`config.mk`:
```
export PLATFORM = ihp-sg13g2
export DESIGN_NAME = load_store_unit
export DESIGN_NICKNAME = d
export VERILOG_FILES = /design/src/rtl/lsu_pkg.sv /design/src/rtl/lsu_align.sv /design/src/rtl/load_store_unit.sv
export SDC_FILE = /design/constraint.sdc
export NUM_CORES = 1
export LEC_CHECK = 0
export ABC_AREA = 1
export BUFFER_PORTS_ARGS = -buffer_cell sg13g2_buf_2
export CORE_UTILIZATION = 50
export CTS_CLUSTER_SIZE = 8
export DETAILED_ROUTE_END_ITERATION = 10
export PLACE_DENSITY_LB_ADDON = 0.12
export SYNTH_ARGS = -nofsm -noshare
export SYNTH_HDL_FRONTEND = slang
export SYNTH_SLANG_ARGS = --single-unit
```
`constraint.sdc`:
```
create_clock -name clk -period 1.2 [get_ports clk]
set_input_delay 0.12 -clock clk [delete_from_list [all_inputs] [get_ports clk]]
set_output_delay 0.12 -clock clk [all_outputs]
set_load 0.02 [all_outputs]
```
`src/rtl/lsu_pkg.sv`:
```
// Shared definitions for the load/store unit: RV32I size codes, FSM states
// and the request legality check used at accept time.
package lsu_pkg;

    localparam logic [2:0] F3_B  = 3'b000;
    localparam logic [2:0] F3_H  = 3'b001;
    localparam logic [2:0] F3_W  = 3'b010;
    localparam logic [2:0] F3_BU = 3'b100;
    localparam logic [2:0] F3_HU = 3'b101;

    typedef enum logic [1:0] {
        IDLE   = 2'd0,
        ACCESS = 2'd1,
        WRITE  = 2'd2,
        RESP   = 2'd3
    } lsu_state_e;

    // Stores only have signed-name codes; the unsigned variants are load-only.
    function automatic logic funct3_legal(input logic we, input logic [2:0] funct3);
        logic ok;
        if (we) begin
            ok = (funct3 == F3_B) || (funct3 == F3_H) || (funct3 == F3_W);
        end else begin
            ok = (funct3 == F3_B)  || (funct3 == F3_H)  || (funct3 == F3_W) ||
                 (funct3 == F3_BU) || (funct3 == F3_HU);
        end
        return ok;
    endfunction

    function automatic logic misaligned(input logic [2:0] funct3, input logic [1:0] addr_lo);
        logic bad;
        case (funct3[1:0])
            2'b01:   bad = addr_lo[0];
            2'b10:   bad = (addr_lo != 2'b00);
            default: bad = 1'b0;
        endcase
        return bad;
    endfunction

    function automatic logic access_err(input logic we, input logic [2:0] funct3,
                                        input logic [1:0] addr_lo);
        return !funct3_legal(we, funct3) || misaligned(funct3, addr_lo);
    endfunction

endpackage

```
`src/rtl/lsu_align.sv`:
```
// Combinational lane logic: load extract/extend and store read-modify-merge
// for a little-endian 32-bit word.
module lsu_align
    import lsu_pkg::*;
(
    input  logic [2:0]  funct3,
    input  logic [1:0]  addr_lo,
    input  logic [31:0] word,
    input  logic [31:0] wdata,
    output logic [31:0] load_data,
    output logic [31:0] store_word
);

    logic [7:0]  byte_lane;
    logic [15:0] half_lane;

    // NOTE: every output of a combinational block is given a default first so
    // that no path through the case statements can infer a latch.
    always_comb begin
        byte_lane  = 8'h00;
        half_lane  = 16'h0000;
        load_data  = 32'h0;
        store_word = word;

        case (addr_lo)
            2'd0:    byte_lane = word[7:0];
            2'd1:    byte_lane = word[15:8];
            2'd2:    byte_lane = word[23:16];
            default: byte_lane = word[31:24];
        endcase
        half_lane = addr_lo[1] ? word[31:16] : word[15:0];

        case (funct3)
            F3_B:    load_data = {{24{byte_lane[7]}}, byte_lane};
            F3_H:    load_data = {{16{half_lane[15]}}, half_lane};
            F3_W:    load_data = word;
            F3_BU:   load_data = {24'h0, byte_lane};
            F3_HU:   load_data = {16'h0, half_lane};
            default: load_data = 32'h0;
        endcase

        case (funct3)
            F3_B: begin
                case (addr_lo)
                    2'd0:    store_word[7:0]   = wdata[7:0];
                    2'd1:    store_word[15:8]  = wdata[7:0];
                    2'd2:    store_word[23:16] = wdata[7:0];
                    default: store_word[31:24] = wdata[7:0];
                endcase
            end
            F3_H: begin
                if (addr_lo[1]) store_word[31:16] = wdata[15:0];
                else            store_word[15:0]  = wdata[15:0];
            end
            F3_W:    store_word = wdata;
            default: store_word = word;
        endcase
    end

endmodule

```
`src/rtl/load_store_unit.sv`:
```
// RV32I load/store unit: one request at a time against a combinational-read,
// clocked-write data memory. Sub-word stores are done as read-modify-write.
module load_store_unit
    import lsu_pkg::*;
#(
    parameter int ADDR_W = 32,
    parameter int DATA_W = 32   // lane logic is written for 32 only
) (
    input  logic              clk,
    input  logic              rst_n,
    input  logic              req_valid,
    output logic              req_ready,
    input  logic              req_we,
    input  logic [2:0]        req_funct3,
    input  logic [ADDR_W-1:0] req_addr,
    input  logic [DATA_W-1:0] req_wdata,
    output logic              rsp_valid,
    input  logic              rsp_ready,
    output logic [DATA_W-1:0] rsp_rdata,
    output logic              rsp_err,
    output logic [ADDR_W-1:0] mem_A,
    output logic [DATA_W-1:0] mem_WD,
    output logic              mem_WE,
    input  logic [DATA_W-1:0] mem_RD
);

    lsu_state_e        state;
    logic              we_q;
    logic [2:0]        funct3_q;
    logic [ADDR_W-1:0] addr_q;
    logic [DATA_W-1:0] wdata_q;
    logic [DATA_W-1:0] load_data;
    logic [DATA_W-1:0] store_word;
    logic              req_fire;
    logic              req_bad;

    assign req_ready = (state == IDLE);
    assign req_fire  = req_valid && req_ready;
    assign req_bad   = access_err(req_we, req_funct3, req_addr[1:0]);

    // Decoded purely from registers, so reset drives it to 0 immediately.
    assign mem_A = ((state == ACCESS) || (state == WRITE)) ?
                   {addr_q[ADDR_W-1:2], 2'b00} : '0;

    lsu_align u_align (
        .funct3     (funct3_q),
        .addr_lo    (addr_q[1:0]),
        .word       (mem_RD),
        .wdata      (wdata_q),
        .load_data  (load_data),
        .store_word (store_word)
    );

    // NOTE: state registers use non-blocking assignments so every register
    // samples the pre-edge values regardless of statement order.
    always_ff @(posedge clk or negedge rst_n) begin
        if (!rst_n) begin
            state     <= IDLE;
            we_q      <= 1'b0;
            funct3_q  <= 3'b000;
            addr_q    <= '0;
            wdata_q   <= '0;
            rsp_valid <= 1'b0;
            rsp_err   <= 1'b0;
            rsp_rdata <= '0;
            mem_WE    <= 1'b0;
            mem_WD    <= '0;
        end else begin
            case (state)
                IDLE: begin
                    if (req_fire) begin
                        we_q      <= req_we;
                        funct3_q  <= req_funct3;
                        addr_q    <= req_addr;
                        wdata_q   <= req_wdata;
                        rsp_rdata <= '0;
                        // Illegal requests skip memory entirely and answer next cycle.
                        rsp_err   <= req_bad;
                        rsp_valid <= req_bad;
                        state     <= req_bad ? RESP : ACCESS;
                    end
                end
                ACCESS: begin
                    if (we_q) begin
                        mem_WD <= store_word;
                        mem_WE <= 1'b1;
                        state  <= WRITE;
                    end else begin
                        rsp_rdata <= load_data;
                        rsp_valid <= 1'b1;
                        state     <= RESP;
                    end
                end
                WRITE: begin
                    mem_WE    <= 1'b0;
                    mem_WD    <= '0;
                    rsp_valid <= 1'b1;
                    state     <= RESP;
                end
                RESP: begin
                    if (rsp_ready) begin
                        rsp_valid <= 1'b0;
                        rsp_err   <= 1'b0;
                        rsp_rdata <= '0;
                        state     <= IDLE;
                    end
                end
                default: state <= IDLE;
            endcase
        end
    end

endmodule

```
* Word level (Yosys, flattened, before mapping)
Cells that the tools add are included.
** Operators by class
- Equality and inequality tests :: 19
- Muxes and demuxes :: 31
- Reduce and logical (&&, ||, !) cells :: 23
** Operator list (count)
- $pmux 32 s3 :: 2
- $mux 32 :: 5
- $pmux 32 s5 :: 1
- $pmux 32 s2 :: 1
- $mux 16 :: 3
- $mux 8 :: 4
- $pmux 8 s3 :: 1
- $eq 3x3->1 const B :: 4
- $eq 2x2->1 const B :: 4
- $pmux 2 s4 :: 1
- $eq 2x1->1 const B :: 3
- $eq 3x1->1 const B :: 2
- $eq 3x2->1 const B :: 2
- $logic_not 3->1 :: 2
- $logic_or 1x1->1 :: 6
- $mux 1 :: 6
- $mux 2 :: 3
- $ne 2x2->1 const B :: 3
- $pmux 1 s2 :: 3
- $reduce_and 2->1 :: 3
- $reduce_and 3->1 :: 2
- $reduce_bool 2->1 :: 3
- $logic_not 2->1 :: 2
- $pmux 1 s4 :: 1
- 6 further kinds :: 6
** Word-level totals
- Register bits after elaboration :: 137

* Longest topological paths before layout
Gate-level depths: netlist (run 1).
- Depth in word-level cells :: 11
- Depth in mapped cells :: 12
- Depth with buffers taken out :: 10

* Modules after synthesis
A second synthesis (run 1) with hierarchy kept.
** Second synthesis, totals
- Cell total of the unflattened synthesis :: 821
- Area total of the unflattened synthesis :: 13284.9 um^2
** By module, submodules not included
- load_store_unit :: instances 1, cells each 501, area each 10516.3 um^2, seq. area each 6711.5 um^2
- lsu_align :: instances 1, cells each 320, area each 2768.6 um^2, seq. area each 0.0 um^2

* Worst setup path after synthesis (run 1)
Ideal clock, no wire load.
- Path type :: reg2reg
- Start :: register state[1]
- End :: register rsp_rdata[0]
- Library setup time :: 0.117 ns
- Arrival :: 0.904 ns
- Required time :: 1.083 ns
- Setup slack :: 0.179 ns
- Cell stages (with the launch flop) :: 9
- Path buffers :: 1
- Clock period less this slack :: 1.021 ns
- Path through :: dfrbpq_1 > nor2_1 > nand2b_1 > nand2_1 > nor2_2 > inv_2 > buf_4 > nand2_1 > nand2_1
** Between the ends
- Longest elaborated chain between the ends :: 4
- Elaborated cells between the ends (all ways) :: 10
- Classes of those cells :: eq/ne: 5; mux: 1; reduce/logical: 4
** RTL lines
- from (decl) :: RTL line load_store_unit.sv:27 : lsu_state_e state;
- from (signal assigned) :: RTL line load_store_unit.sv:80 : state <= req_bad ? RESP : ACCESS;
- $logic_not 2->1 * :: RTL line load_store_unit.sv:37 : assign req_ready = (state == IDLE);
- named net req_ready :: RTL line load_store_unit.sv:12 : output logic req_ready,
- $logic_and 1x1->1 :: RTL line load_store_unit.sv:38 : assign req_fire = req_valid && req_ready;
- $ne 2x1->1 (no source line)
- $reduce_and 4->1 (no source line)
- to (signal assigned) :: RTL line load_store_unit.sv:89 : rsp_rdata <= load_data;
- to (decl) :: RTL line load_store_unit.sv:19 : output logic [DATA_W-1:0] rsp_rdata,
Mark *: on every way through the listed nets, which the timed path passes. The rest lies on a longest branch.
A chain may end at the register's enable or synchronous reset.

* Worst setup path in the final report (run 1)
- Start :: register state[1]
- End :: output mem_A[26]
** Between the ends
- Longest elaborated chain between the ends :: 3
- Elaborated cells between the ends (all ways) :: 4
- Classes of those cells :: eq/ne: 2; mux: 1; reduce/logical: 1
** RTL lines
- $eq 2x1->1 / $eq 2x2->1 (equally long branches) :: RTL line load_store_unit.sv:42 : assign mem_A = ((state == ACCESS) || (state == WRITE)) ?
- $logic_or 1x1->1 * :: RTL line load_store_unit.sv:42
- $mux 32 * :: RTL line load_store_unit.sv:42
- to (decl) :: RTL line load_store_unit.sv:21 : output logic [ADDR_W-1:0] mem_A,
Every way passes the cells marked *; elsewhere a longest branch is shown, timed or not.

==> impl_metrics.py, run 1 <==
metrics = {
    "critical_path": {
        "crit_arrival_ns": 1.12,
        "timing.critical_path.mode_cell": "nor2_2",
        "crit_type": "reg2out",
        "crit_buf_inv": 4,
        "critPathLaunchType": "flip-flop",
        "cp.required_ns": 1.08,
        "cp_top_family": "buffers and inverters",
        "endpoint_kind": "output port",
        "reg2reg_depth": 12,
        "path_cells": "inv_2, nor2_2, nor2_2, buf_8, buf_16, nor2b_1, buf_2",
        "crit_cells": 7,
        "crit_fanout": 8,
        "crit_path_max_incr_delay_ns": 0.20,
        "slowest_stage": "dfrbpq_2",
    },
    "min_path": {
        "whs_path_depth": 5,
        "hp-class": "in2reg",
    },
    "detailed_routing": {
        "drt-total-wl_mm": 35.3,
        "wl_per_cell_um": 28.3,
        "vias_per_cell": 5.60,
        "drc_errors": 0,
        "dr.pass1.iters": 5,
        "first_iter_violations": 425,
        "dr_total_vias": 6987,
        "wl_metal3_mm": 15.9,
        "wl_metal2_mm": 17.9,
        "ant_nets": 0,
        "wl_metal4_mm": 1.44,
    },
    "floorplanning": {
        "n_tap_cell": 0,
        "dieArea_mm2": 0.0384,
        "coreArea_mm2": 0.0255,
        "dieWidth_um": 196,
        "ios": 204,
        "die_h_um": 196,
        "rows": 42,
        "initial_core_util": 0.510,
    },
    "final_layout": {
        "utilization": 0.721,
        "num_antenna_cells": 0,
        "nFillCells": 1149,
        "final_area_mm2": 0.0184,
        "fin_cells": 1247,
        "drive_above_1_share": 0.286,
        "area_delta_synth_final_pct": 41.5,
        "layout_commonest_cell": "nand2_1",
        "layout.nets": 1344,
        "final_cell_mix": "nand2_1, buf_2, dfrbpq_1, buf_1, dlygate4sd3_1",
    },
    "pwr": {
        "leakage_nw": 613,
        "finalPower_mw": 22.9,
        "power.ir.vdd_worst_mv": 133,
        "powerDensity_mw_per_mm2": 1250,
    },
    "synthesis": {
        "syn-cell-area_mm2": 0.0130,
        "yosysWarnings": 1,
        "ys_seq_area_frac": 0.517,
        "ys_ff_latch": 137,
        "avgSynthCellArea_um2": 15.4,
        "synth_cell_types": 26,
        "synth_cells": 844,
        "yosys.area.top_type": "dfrbpq_1",
        "yosys.area.top_type_share": 0.517,
        "ys_top_cells_by_area": "dfrbpq_1, nand2_1, mux2_1",
    },
    "clock_tree": {
        "cts_sinks": 137,
        "clk_latency_ns": 0.37,
        "cts_max_level": 5,
        "cts.clk_slew.worst_paths_ns": 0.03,
        "cts-root-buf": "buf_8",
        "cts_tree": "built",
        "cts_buffers": 49,
        "cts_buffer_depth": 3,
    },
    "place": {
        "dpl.hpwl_mm": 25.4,
        "placed_cells": 1101,
        "pre_cts_slack_ns": -0.0135,
        "placed_cell_area_mm2": 0.0151,
        "io_buffers": 201,
        "gp_congestion": 0.581,
    },
    "timing": {
        "relSlewSlack": 0.904,
        "tightest_slew_ns": 0.242,
        "postLayoutSetupSlackWorst_ns": -0.0396,
        "drv_fanout": 1,
        "fmax_ghz": 0.807,
        "fin_crit_ns": 1.24,
        "final_hold_viol_count": 0,
        "setup-tns-final_ns": -0.244,
        "rsz0062_at_grt": "true",
        "setup_viol": 18,
        "min_period_over_period": 1.03,
        "slew_viol_final": 0,
        "skew_ns": 0.0151,
        "timing.hold.ws_ns": 0.0176,
    },
    "global_route": {
        "grt_pass1_wl_mm": 50.9,
        "grt_max_degree": 17,
        "grt_use_total": 0.117,
        "overflow": 0,
        "grt_pass1_vias": 7122,
        "grt_antenna_before_repair": 0,
    },
    "run_status": {
        "status": "finished with violations",
        "violations": "max-fanout violations, negative setup slack",
    },
    "job": {
        "maxCapViolCount": 0,
    },
}
[tightest hold or removal path: stages]
cell     delay [ns]
buf_2          0.07
nand2_2        0.04
nand2_1        0.05
nand2_1        0.04
nand2_1        0.04
[metal layers]
metal   part of all wire  track usage
Metal2              0.51        0.284
Metal3              0.45        0.190
Metal4             0.041      0.00300
Metal5                 0            0
[final timing paths]
check,startpoint,end,slack (ns)
min reg2reg,rsp_rdata[19],rsp_rdata[19],0.29
min,mem_RD[1],rsp_rdata[1],0.02
min in group asynchronous,rst_n,addr_q[17],0.39
max reg2reg,state[1],rsp_rdata[23],0.05
max in group asynchronous,rst_n,rsp_rdata[25],0.33
max,state[1],mem_A[26],-0.04
[area by class of cell]
class                      instances  area [µm²]  area share
multi-input combinational        623        5550       0.303
clock buffer                      49        1500      0.0820
tie                                2        14.5    0.000791
timing repair buffer             390        4270       0.233
clock inverter                     9        49.0     0.00267
sequential                       137        6720       0.366
inverter                          37         243      0.0132
[power breakdown]
group / switching, mW / internal (mW)
clock: 1.67 / 3.97
sequential: 0.826 / 8.72
combinational: 4.11 / 3.58
[Yosys cell counts]
library cell	number
buf_4	9
tielo	1
nand2_1	342
nor2b_1	30
mux2_1	48
or2_1	1
nor3_2	1
nand2_2	15
inv_1	30
inv_2	4
o21ai_1	12
nand2b_1	9
inv_4	2
a21o_1	1
a22oi_1	8
a21oi_1	43
nand3_1	54
buf_8	9
dfrbpq_1	137
inv_8	1
nor2_2	7
nor3_1	3
xnor2_1	1
buf_2	12
nor2_1	48
buf_1	16
[registers in the layout, summed over array words and instances, names as in the netlist]
name	count
addr_q	32
state	2
funct3_q	3
rsp_valid	1
mem_WD	32
rsp_err	1
wdata_q	32
mem_WE	1
we_q	1
rsp_rdata	32
[what timing repair did]
action,4_1_cts,5_1_grt
hold endpoints to repair,71,1
endpoints found under the setup margin,38,93
gates resized for setup,19,59
setup buffers,5,12
hold buffers,70,1
pin swaps,4,6
[cell families (layout without fill, tap and decap cells)]
logic type      count (synthesis)  after routing  share of synthesized area
buf+inv                        83            485                     0.0617
xor+xnor                        1              1                    0.00112
flops                         137            137                      0.517
mux                            48             48                     0.0672
compound gates                 64             64                     0.0461
simple gates                  510            510                      0.306
other cells                     1              2                   0.000560
No activity file was read; power rests on OpenSTA's default activity.
==> inputs of run 2 (changes only) <==
==> constraint.sdc (replaced) <==
create_clock -name clk -period 1.2 [get_ports clk]
set_input_delay 0.18 -clock clk [delete_from_list [all_inputs] [get_ports clk]]
set_output_delay 0.18 -clock clk [all_outputs]
set_load 0.02 [all_outputs]
==> run 2 against run 1 <==
Against the previous run: sequential cell count unchanged; register-to-register slack worse by 0.05 ns; sequential share of layout area up 0.28 points; clock power about the same; worst hold slack barely moved; combinational power down 1%; clock skew fell by 0.0079 ns; routed wire length is 2.4% lower; highest routed layer is now Metal5; cell count down 0.48%; the flow still finishes with violations (max-fanout violations, negative setup slack); power is 0.57% lower; die area unchanged.
==> impl_metrics.py, run 2 (synthesized netlist as in run 1, its figures left out) <==
metrics = {
    "critical_path": {
        "crit_type": "reg2out",
        "endpoint_kind": "output port",
        "critPathLaunchType": "flip-flop",
        "timing.rr.end": "addr_q[17]",
        "crit_path_start": "state[0]",
        "crit_arrival_ns": 1.14,
        "crit_end": "mem_A[10]",
        "r2r-start": "state[1]",
        "reg2reg_depth": 7,
        "cp.required_ns": 1.02,
        "crit_fanout": 8,
        "worst-r2r-setup-slack_ns": 0,
    },
    "place": {
        "dpl.hpwl_mm": 25.4,
        "placed_cell_area_mm2": 0.0151,
        "io_buffers": 201,
        "gp_congestion": 0.585,
        "pre_cts_slack_ns": -0.0774,
    },
    "clock_tree": {
        "cts_tree": "built",
        "cts_sinks": 137,
        "cts_buffers": 49,
        "cts-root-buf": "buf_8",
        "cts.clk_slew.worst_paths_ns": 0.03,
        "cts_max_level": 5,
        "clk_latency_ns": 0.37,
        "cts_buffer_depth": 3,
    },
    "timing": {
        "fmax_ghz": 0.759,
        "slew_viol_final": 0,
        "final_hold_viol_count": 0,
        "tightest_slew_ns": 0.247,
        "min_period_over_period": 1.10,
        "setup_viol": 30,
        "rsz0062_at_grt": "true",
        "skew_ns": 0.00722,
        "drv_fanout": 1,
        "postLayoutSetupSlackWorst_ns": -0.117,
        "fin_crit_ns": 1.32,
        "relSlewSlack": 0.902,
    },
    "floorplanning": {
        "dieArea_mm2": 0.0384,
        "n_tap_cell": 0,
        "die_h_um": 196,
        "ios": 204,
        "coreArea_mm2": 0.0255,
        "initial_core_util": 0.510,
        "rows": 42,
        "dieWidth_um": 196,
    },
    "detailed_routing": {
        "first_iter_violations": 403,
        "dr_total_vias": 6904,
        "dr.pass1.iters": 5,
        "vias_per_cell": 5.56,
        "wl_metal3_mm": 15.4,
        "drc_errors": 0,
        "drt-total-wl_mm": 34.4,
        "ant_nets": 0,
        "wl_per_cell_um": 27.7,
        "highest_layer": "Metal5",
        "wl_metal2_mm": 17.5,
        "wl_metal4_mm": 1.44,
    },
    "pwr": {
        "p_sw_frac": 0.288,
        "power.ir.vdd_worst_mv": 17.0,
        "powerDensity_mw_per_mm2": 1250,
        "power_frac_comb": 0.333,
        "p_int_mw": 16.2,
        "leakage_nw": 605,
        "pwr-share-seq": 0.419,
        "switchingPower_mw": 6.55,
        "clkPwrFrac": 0.248,
    },
    "final_layout": {
        "area_delta_synth_final_pct": 40.4,
        "layout_commonest_cell": "nand2_1",
        "nFillCells": 1215,
        "final_area_mm2": 0.0182,
        "drive_above_1_share": 0.292,
        "num_antenna_cells": 0,
        "multi_input_area_mm2": 0.00557,
        "final_cell_mix": "nand2_1, buf_2, dfrbpq_1, buf_1, dlygate4sd3_1",
        "layout.nets": 1338,
        "regArea_mm2": 0.00672,
    },
    "job": {
        "maxCapViolCount": 0,
    },
    "global_route": {
        "grt_antenna_before_repair": 0,
        "grt_pass1_wl_mm": 50.5,
        "overflow": 0,
        "grt_use_total": 0.116,
        "grt_max_degree": 17,
        "grt_pass1_vias": 7239,
    },
    "run_status": {
        "violations": "max-fanout violations, negative setup slack",
        "status": "finished with violations",
    },
    "min_path": {
        "hp-class": "in2reg",
        "whs_path_depth": 3,
    },
}
run 2: per-stage QoR:
| step | util | setup TNS, ns | total power, mW | instances | hold slack (ns) |
|---|---|---|---|---|---|
| CTS | 0.699 | -1.89 | 22.0 | 1225 | 0.00178 |
| floorplan | - | 0 | 13.5 | 845 | 0.277 |
| global placement | 0.593 | -0.0389 | 15.8 | 1100 | 0.281 |
| detailed placement | 0.593 | -0.690 | 15.9 | 1102 | 0.284 |
| global route | 0.716 | -4.11 | 23.8 | 1241 | 0.00319 |
| finish | 0.716 | -2.15 | 22.7 | 1241 | 0.0180 |
run 2: critical path, cell delays in order, from the launching register on:
cell and delay [ns]:
dfrbpq_2 0.22, inv_4 0.04, nor2_2 0.07, nor2_2 0.05, buf_8 0.10, buf_8 0.09
nor2b_1 0.08, buf_2 0.13
run 2: timing repair:
| action | 4_1_cts | 5_1_grt |
|---|---|---|
| setup buffers | 4 | 17 |
| hold buffers | 61 | 0 |
| endpoints found under the hold margin | 61 | 0 |
| pin swaps | 2 | 10 |
| endpoints found under the setup margin | 54 | 100 |
| resized for setup | 25 | 56 |
run 2: how the worst min path moves through the flow:
stage                       start            end
floorplan                   rst_n      addr_q[0]
global placement    rsp_rdata[29]  rsp_rdata[29]
detailed placement      mem_WD[2]      mem_WD[2]
CTS                        req_we           we_q
global route         req_addr[27]     addr_q[27]
finish               req_wdata[4]     wdata_q[4]
run 2: power groups by stage:
stage / Clock (mW) / Combinational (mW) / Sequential [mW]
after detailed placement: 0 / 6.38 / 9.50
after global placement: 0 / 6.30 / 9.51
after floorplan: 0 / 3.97 / 9.58
after global routing: 5.90 / 8.21 / 9.67
final: 5.63 / 7.58 / 9.53
after CTS: 5.65 / 6.80 / 9.50
run 2: metal layers:
metal / global-route usage / vias up
Metal1: - / 3578
Metal2: 0.283 / 3158
Metal3: 0.186 / 162
Metal4: 0.00450 / 6
Metal5: 0 / -
run 2: layout make-up:
| class | instances | area share |
|---|---|---|
| Inverter | 37 | 0.0134 |
| Multi-Input combinational cell | 623 | 0.306 |
| Clock buffer | 49 | 0.0826 |
| Tie cell | 2 | 0.000797 |
| Clock inverter | 9 | 0.00269 |
| Sequential cell | 137 | 0.369 |
| Timing Repair Buffer | 384 | 0.226 |
==> inputs of run 3 (changes only) <==
--- a/config.mk
+++ b/config.mk
@@ -5,9 +5,8 @@
 export SDC_FILE = /design/constraint.sdc
 export NUM_CORES = 1
 export LEC_CHECK = 0
-export ABC_AREA = 1
 export BUFFER_PORTS_ARGS = -buffer_cell sg13g2_buf_2
-export CORE_UTILIZATION = 50
+export CORE_UTILIZATION = 48
 export CTS_CLUSTER_SIZE = 8
 export DETAILED_ROUTE_END_ITERATION = 10
 export PLACE_DENSITY_LB_ADDON = 0.12
==> constraint.sdc (replaced) <==
create_clock -name clk -period 1.14 [get_ports clk]
set_input_delay 0.171 -clock clk [delete_from_list [all_inputs] [get_ports clk]]
set_output_delay 0.171 -clock clk [all_outputs]
set_load 0.02 [all_outputs]
==> run 3 against run 2 <==
Against the previous run: sequential cell count stayed put; clock-buffer cell count stayed put; synthesized cell count is 33% lower; first-iteration DRC count is 0.50% higher; core utilization is 0.94 points higher; clock power is 4.8% higher; routed wire length is 9.8% lower; the flow still finishes with violations (max-fanout violations, negative setup slack); critical endpoint is now mem_A[8]; critical path type unchanged; non-clock buffer count is 13 lower.
==> impl_metrics.py, run 3 <==
metrics = {
    "pwr": {
        "switchingPower_mw": 6.62,
        "p_int_mw": 17.9,
        "powerDensity_mw_per_mm2": 1430,
        "p_sw_frac": 0.271,
        "power.ir.vdd_worst_mv": 28.1,
        "power_frac_comb": 0.326,
        "clkPwrFrac": 0.241,
        "pwr-share-seq": 0.433,
        "leakage_nw": 582,
    },
    "critical_path": {
        "endpoint_kind": "output port",
        "crit_type": "reg2out",
        "crit_arrival_ns": 1.22,
        "path_cells": "buf_8, xor2_1, buf_8, buf_4, and2_1, buf_8",
        "cp_top_family": "buffers and inverters",
        "crit_path_max_incr_delay_ns": 0.19,
        "slowest_stage": "dfrbpq_2",
        "r2r-start": "state[0]",
        "timing.rr.end": "addr_q[31]",
        "crit_buf_inv": 4,
        "worst-r2r-setup-slack_ns": -0.05,
        "cp.required_ns": 0.97,
        "crit_end": "mem_A[8]",
        "crit_cells": 6,
        "reg2reg_depth": 9,
        "critPathLaunchType": "flip-flop",
        "crit_path_start": "state[0]",
        "crit_fanout": 8,
        "timing.critical_path.mode_cell": "buf_8",
    },
    "timing": {
        "relSlewSlack": 0.907,
        "setup_viol": 83,
        "slew_viol_final": 0,
        "setup-tns-final_ns": -7.67,
        "final_hold_viol_count": 0,
        "skew_ns": 0.00632,
        "timing.hold.ws_ns": 0.0161,
        "drv_fanout": 1,
        "rsz0062_at_grt": "true",
        "postLayoutSetupSlackWorst_ns": -0.253,
        "fin_crit_ns": 1.39,
        "fmax_ghz": 0.718,
        "tightest_slew_ns": 0.234,
        "min_period_over_period": 1.22,
    },
    "detailed_routing": {
        "wl_per_cell_um": 32.6,
        "dr_total_vias": 5809,
        "drt-total-wl_mm": 31.1,
        "first_iter_violations": 405,
        "drc_errors": 0,
        "dr.pass1.iters": 5,
        "ant_nets": 0,
        "vias_per_cell": 6.10,
    },
    "final_layout": {
        "drive_above_1_share": 0.349,
        "final_cell_mix": "buf_2, dfrbpq_1, mux2_1, a22oi_1, dlygate4sd3_1",
        "fin_cells": 952,
        "layout.nets": 1049,
        "num_antenna_cells": 0,
        "area_delta_synth_final_pct": 45.8,
        "layout_commonest_cell": "buf_2",
    },
    "clock_tree": {
        "cts-root-buf": "buf_8",
        "cts_tree": "built",
        "cts_buffer_depth": 3,
        "cts_sinks": 137,
        "cts.clk_slew.worst_paths_ns": 0.02,
        "cts_max_level": 5,
        "clk_latency_ns": 0.37,
        "cts_buffers": 49,
    },
    "floorplanning": {
        "ios": 204,
        "rows": 40,
        "initial_core_util": 0.497,
        "dieArea_mm2": 0.0366,
        "dieWidth_um": 191,
        "n_tap_cell": 0,
        "die_h_um": 191,
        "coreArea_mm2": 0.0236,
    },
    "synthesis": {
        "ys_top_cells_by_area": "dfrbpq_1, mux2_1, a22oi_1",
        "yosys.area.top_type": "dfrbpq_1",
        "synth_cells": 568,
        "synth_xor_area_frac": 0.00124,
        "ys_ff_latch": 137,
        "synth_comb_area_leader": "multiplexers",
        "synth_most_common_cell": "dfrbpq_1",
        "synth_compound_area_frac": 0.131,
        "yosysWarnings": 1,
        "ys_seq_area_frac": 0.573,
        "muxShareOfSynthArea": 0.135,
        "synthTopCellsByCount": "dfrbpq_1, mux2_1, a22oi_1",
        "synth_cell_types": 32,
        "yosys.area_share.simple": 0.111,
        "avgSynthCellArea_um2": 20.6,
        "synth_ff_type": "dfrbpq_1",
        "yosys.area.top_type_share": 0.573,
        "syn-cell-area_mm2": 0.0117,
    },
    "place": {
        "pre_cts_slack_ns": -0.227,
        "placed_cells": 816,
        "dpl.hpwl_mm": 22.8,
        "gp_congestion": 0.581,
        "io_buffers": 201,
    },
    "global_route": {
        "grt_max_degree": 17,
        "grt_use_total": 0.112,
        "grt_antenna_before_repair": 0,
        "grt_pass1_wl_mm": 45.6,
        "overflow": 0,
        "grt_pass1_vias": 6180,
    },
    "run_status": {
        "status": "finished with violations",
        "violations": "max-fanout violations, negative setup slack",
    },
    "min_path": {
        "hp-class": "in2reg",
    },
    "job": {
        "maxCapViolCount": 0,
    },
}
## run 3: cells by family (layout without fill, tap and decap cells)
group                  count (synthesis)  in the layout
AO/OA/AOI/OAI                        142            142
XOR/XNOR                               1              1
buffers and inverters                 51            434
flip-flops                           137            137
multiplexers                          87             87
other                                  1              2
AND/OR/NAND/NOR                      149            149
## run 3: metrics by stage
stage / util / instance area, µm² / power [mW]
after CTS: 0.709 / 16700 / 23.8
after global routing: 0.725 / 17100 / 25.6
after floorplan: - / 11700 / 14.7
final: 0.725 / 17100 / 24.5
after global placement: 0.587 / 13900 / 17.2
after detailed placement: 0.588 / 13900 / 17.4
## run 3: worst min path at each step
stage             startpoint  slack [ns]     endpoint  cells after the start
3_5_place_dp         rsp_err        0.29      rsp_err                      2
6_report       req_funct3[2]        0.02  funct3_q[2]                      2
5_1_grt          req_addr[1]      -0.003    addr_q[1]                      2
2_1_floorplan          rst_n        0.27    addr_q[0]                      0
4_1_cts        req_funct3[2]    0.000002  funct3_q[2]                      2
3_3_place_gp         rsp_err        0.29      rsp_err                      2
## run 3: final cells by class
| class | instances | area, µm² |
|---|---|---|
| sequential | 137 | 6720 |
| multi-input combinational | 379 | 4460 |
| tie | 2 | 14.5 |
| inverter | 5 | 29.0 |
| timing repair buffer | 371 | 4320 |
| fill | 989 | 6490 |
| clock inverter | 9 | 49.0 |
| clock buffer | 49 | 1500 |
## run 3: power by group through the flow
stage	clock (mW)	sequential, mW	combinational [mW]
floorplan	0	10.6	4.03
global placement	0	10.6	6.66
detailed placement	0	10.6	6.75
CTS	5.95	10.6	7.28
global route	6.20	10.8	8.56
finish	5.90	10.6	7.98
## run 3: what timing repair did
action	CTS	global route
endpoints found under the setup margin	79	151
hold buffers	65	2
setup buffers	5	7
pin swaps	16	9
gates resized for setup	26	43
gates cloned	0	0
hold endpoints to repair	65	2
## run 3: per-layer routing
layer	track usage	vias up	routed length (µm)
Metal4	0.0114	2	1590
Metal1	-	2929	-
Metal3	0.179	198	14000
Metal2	0.267	2680	15400
Metal5	0	-	3
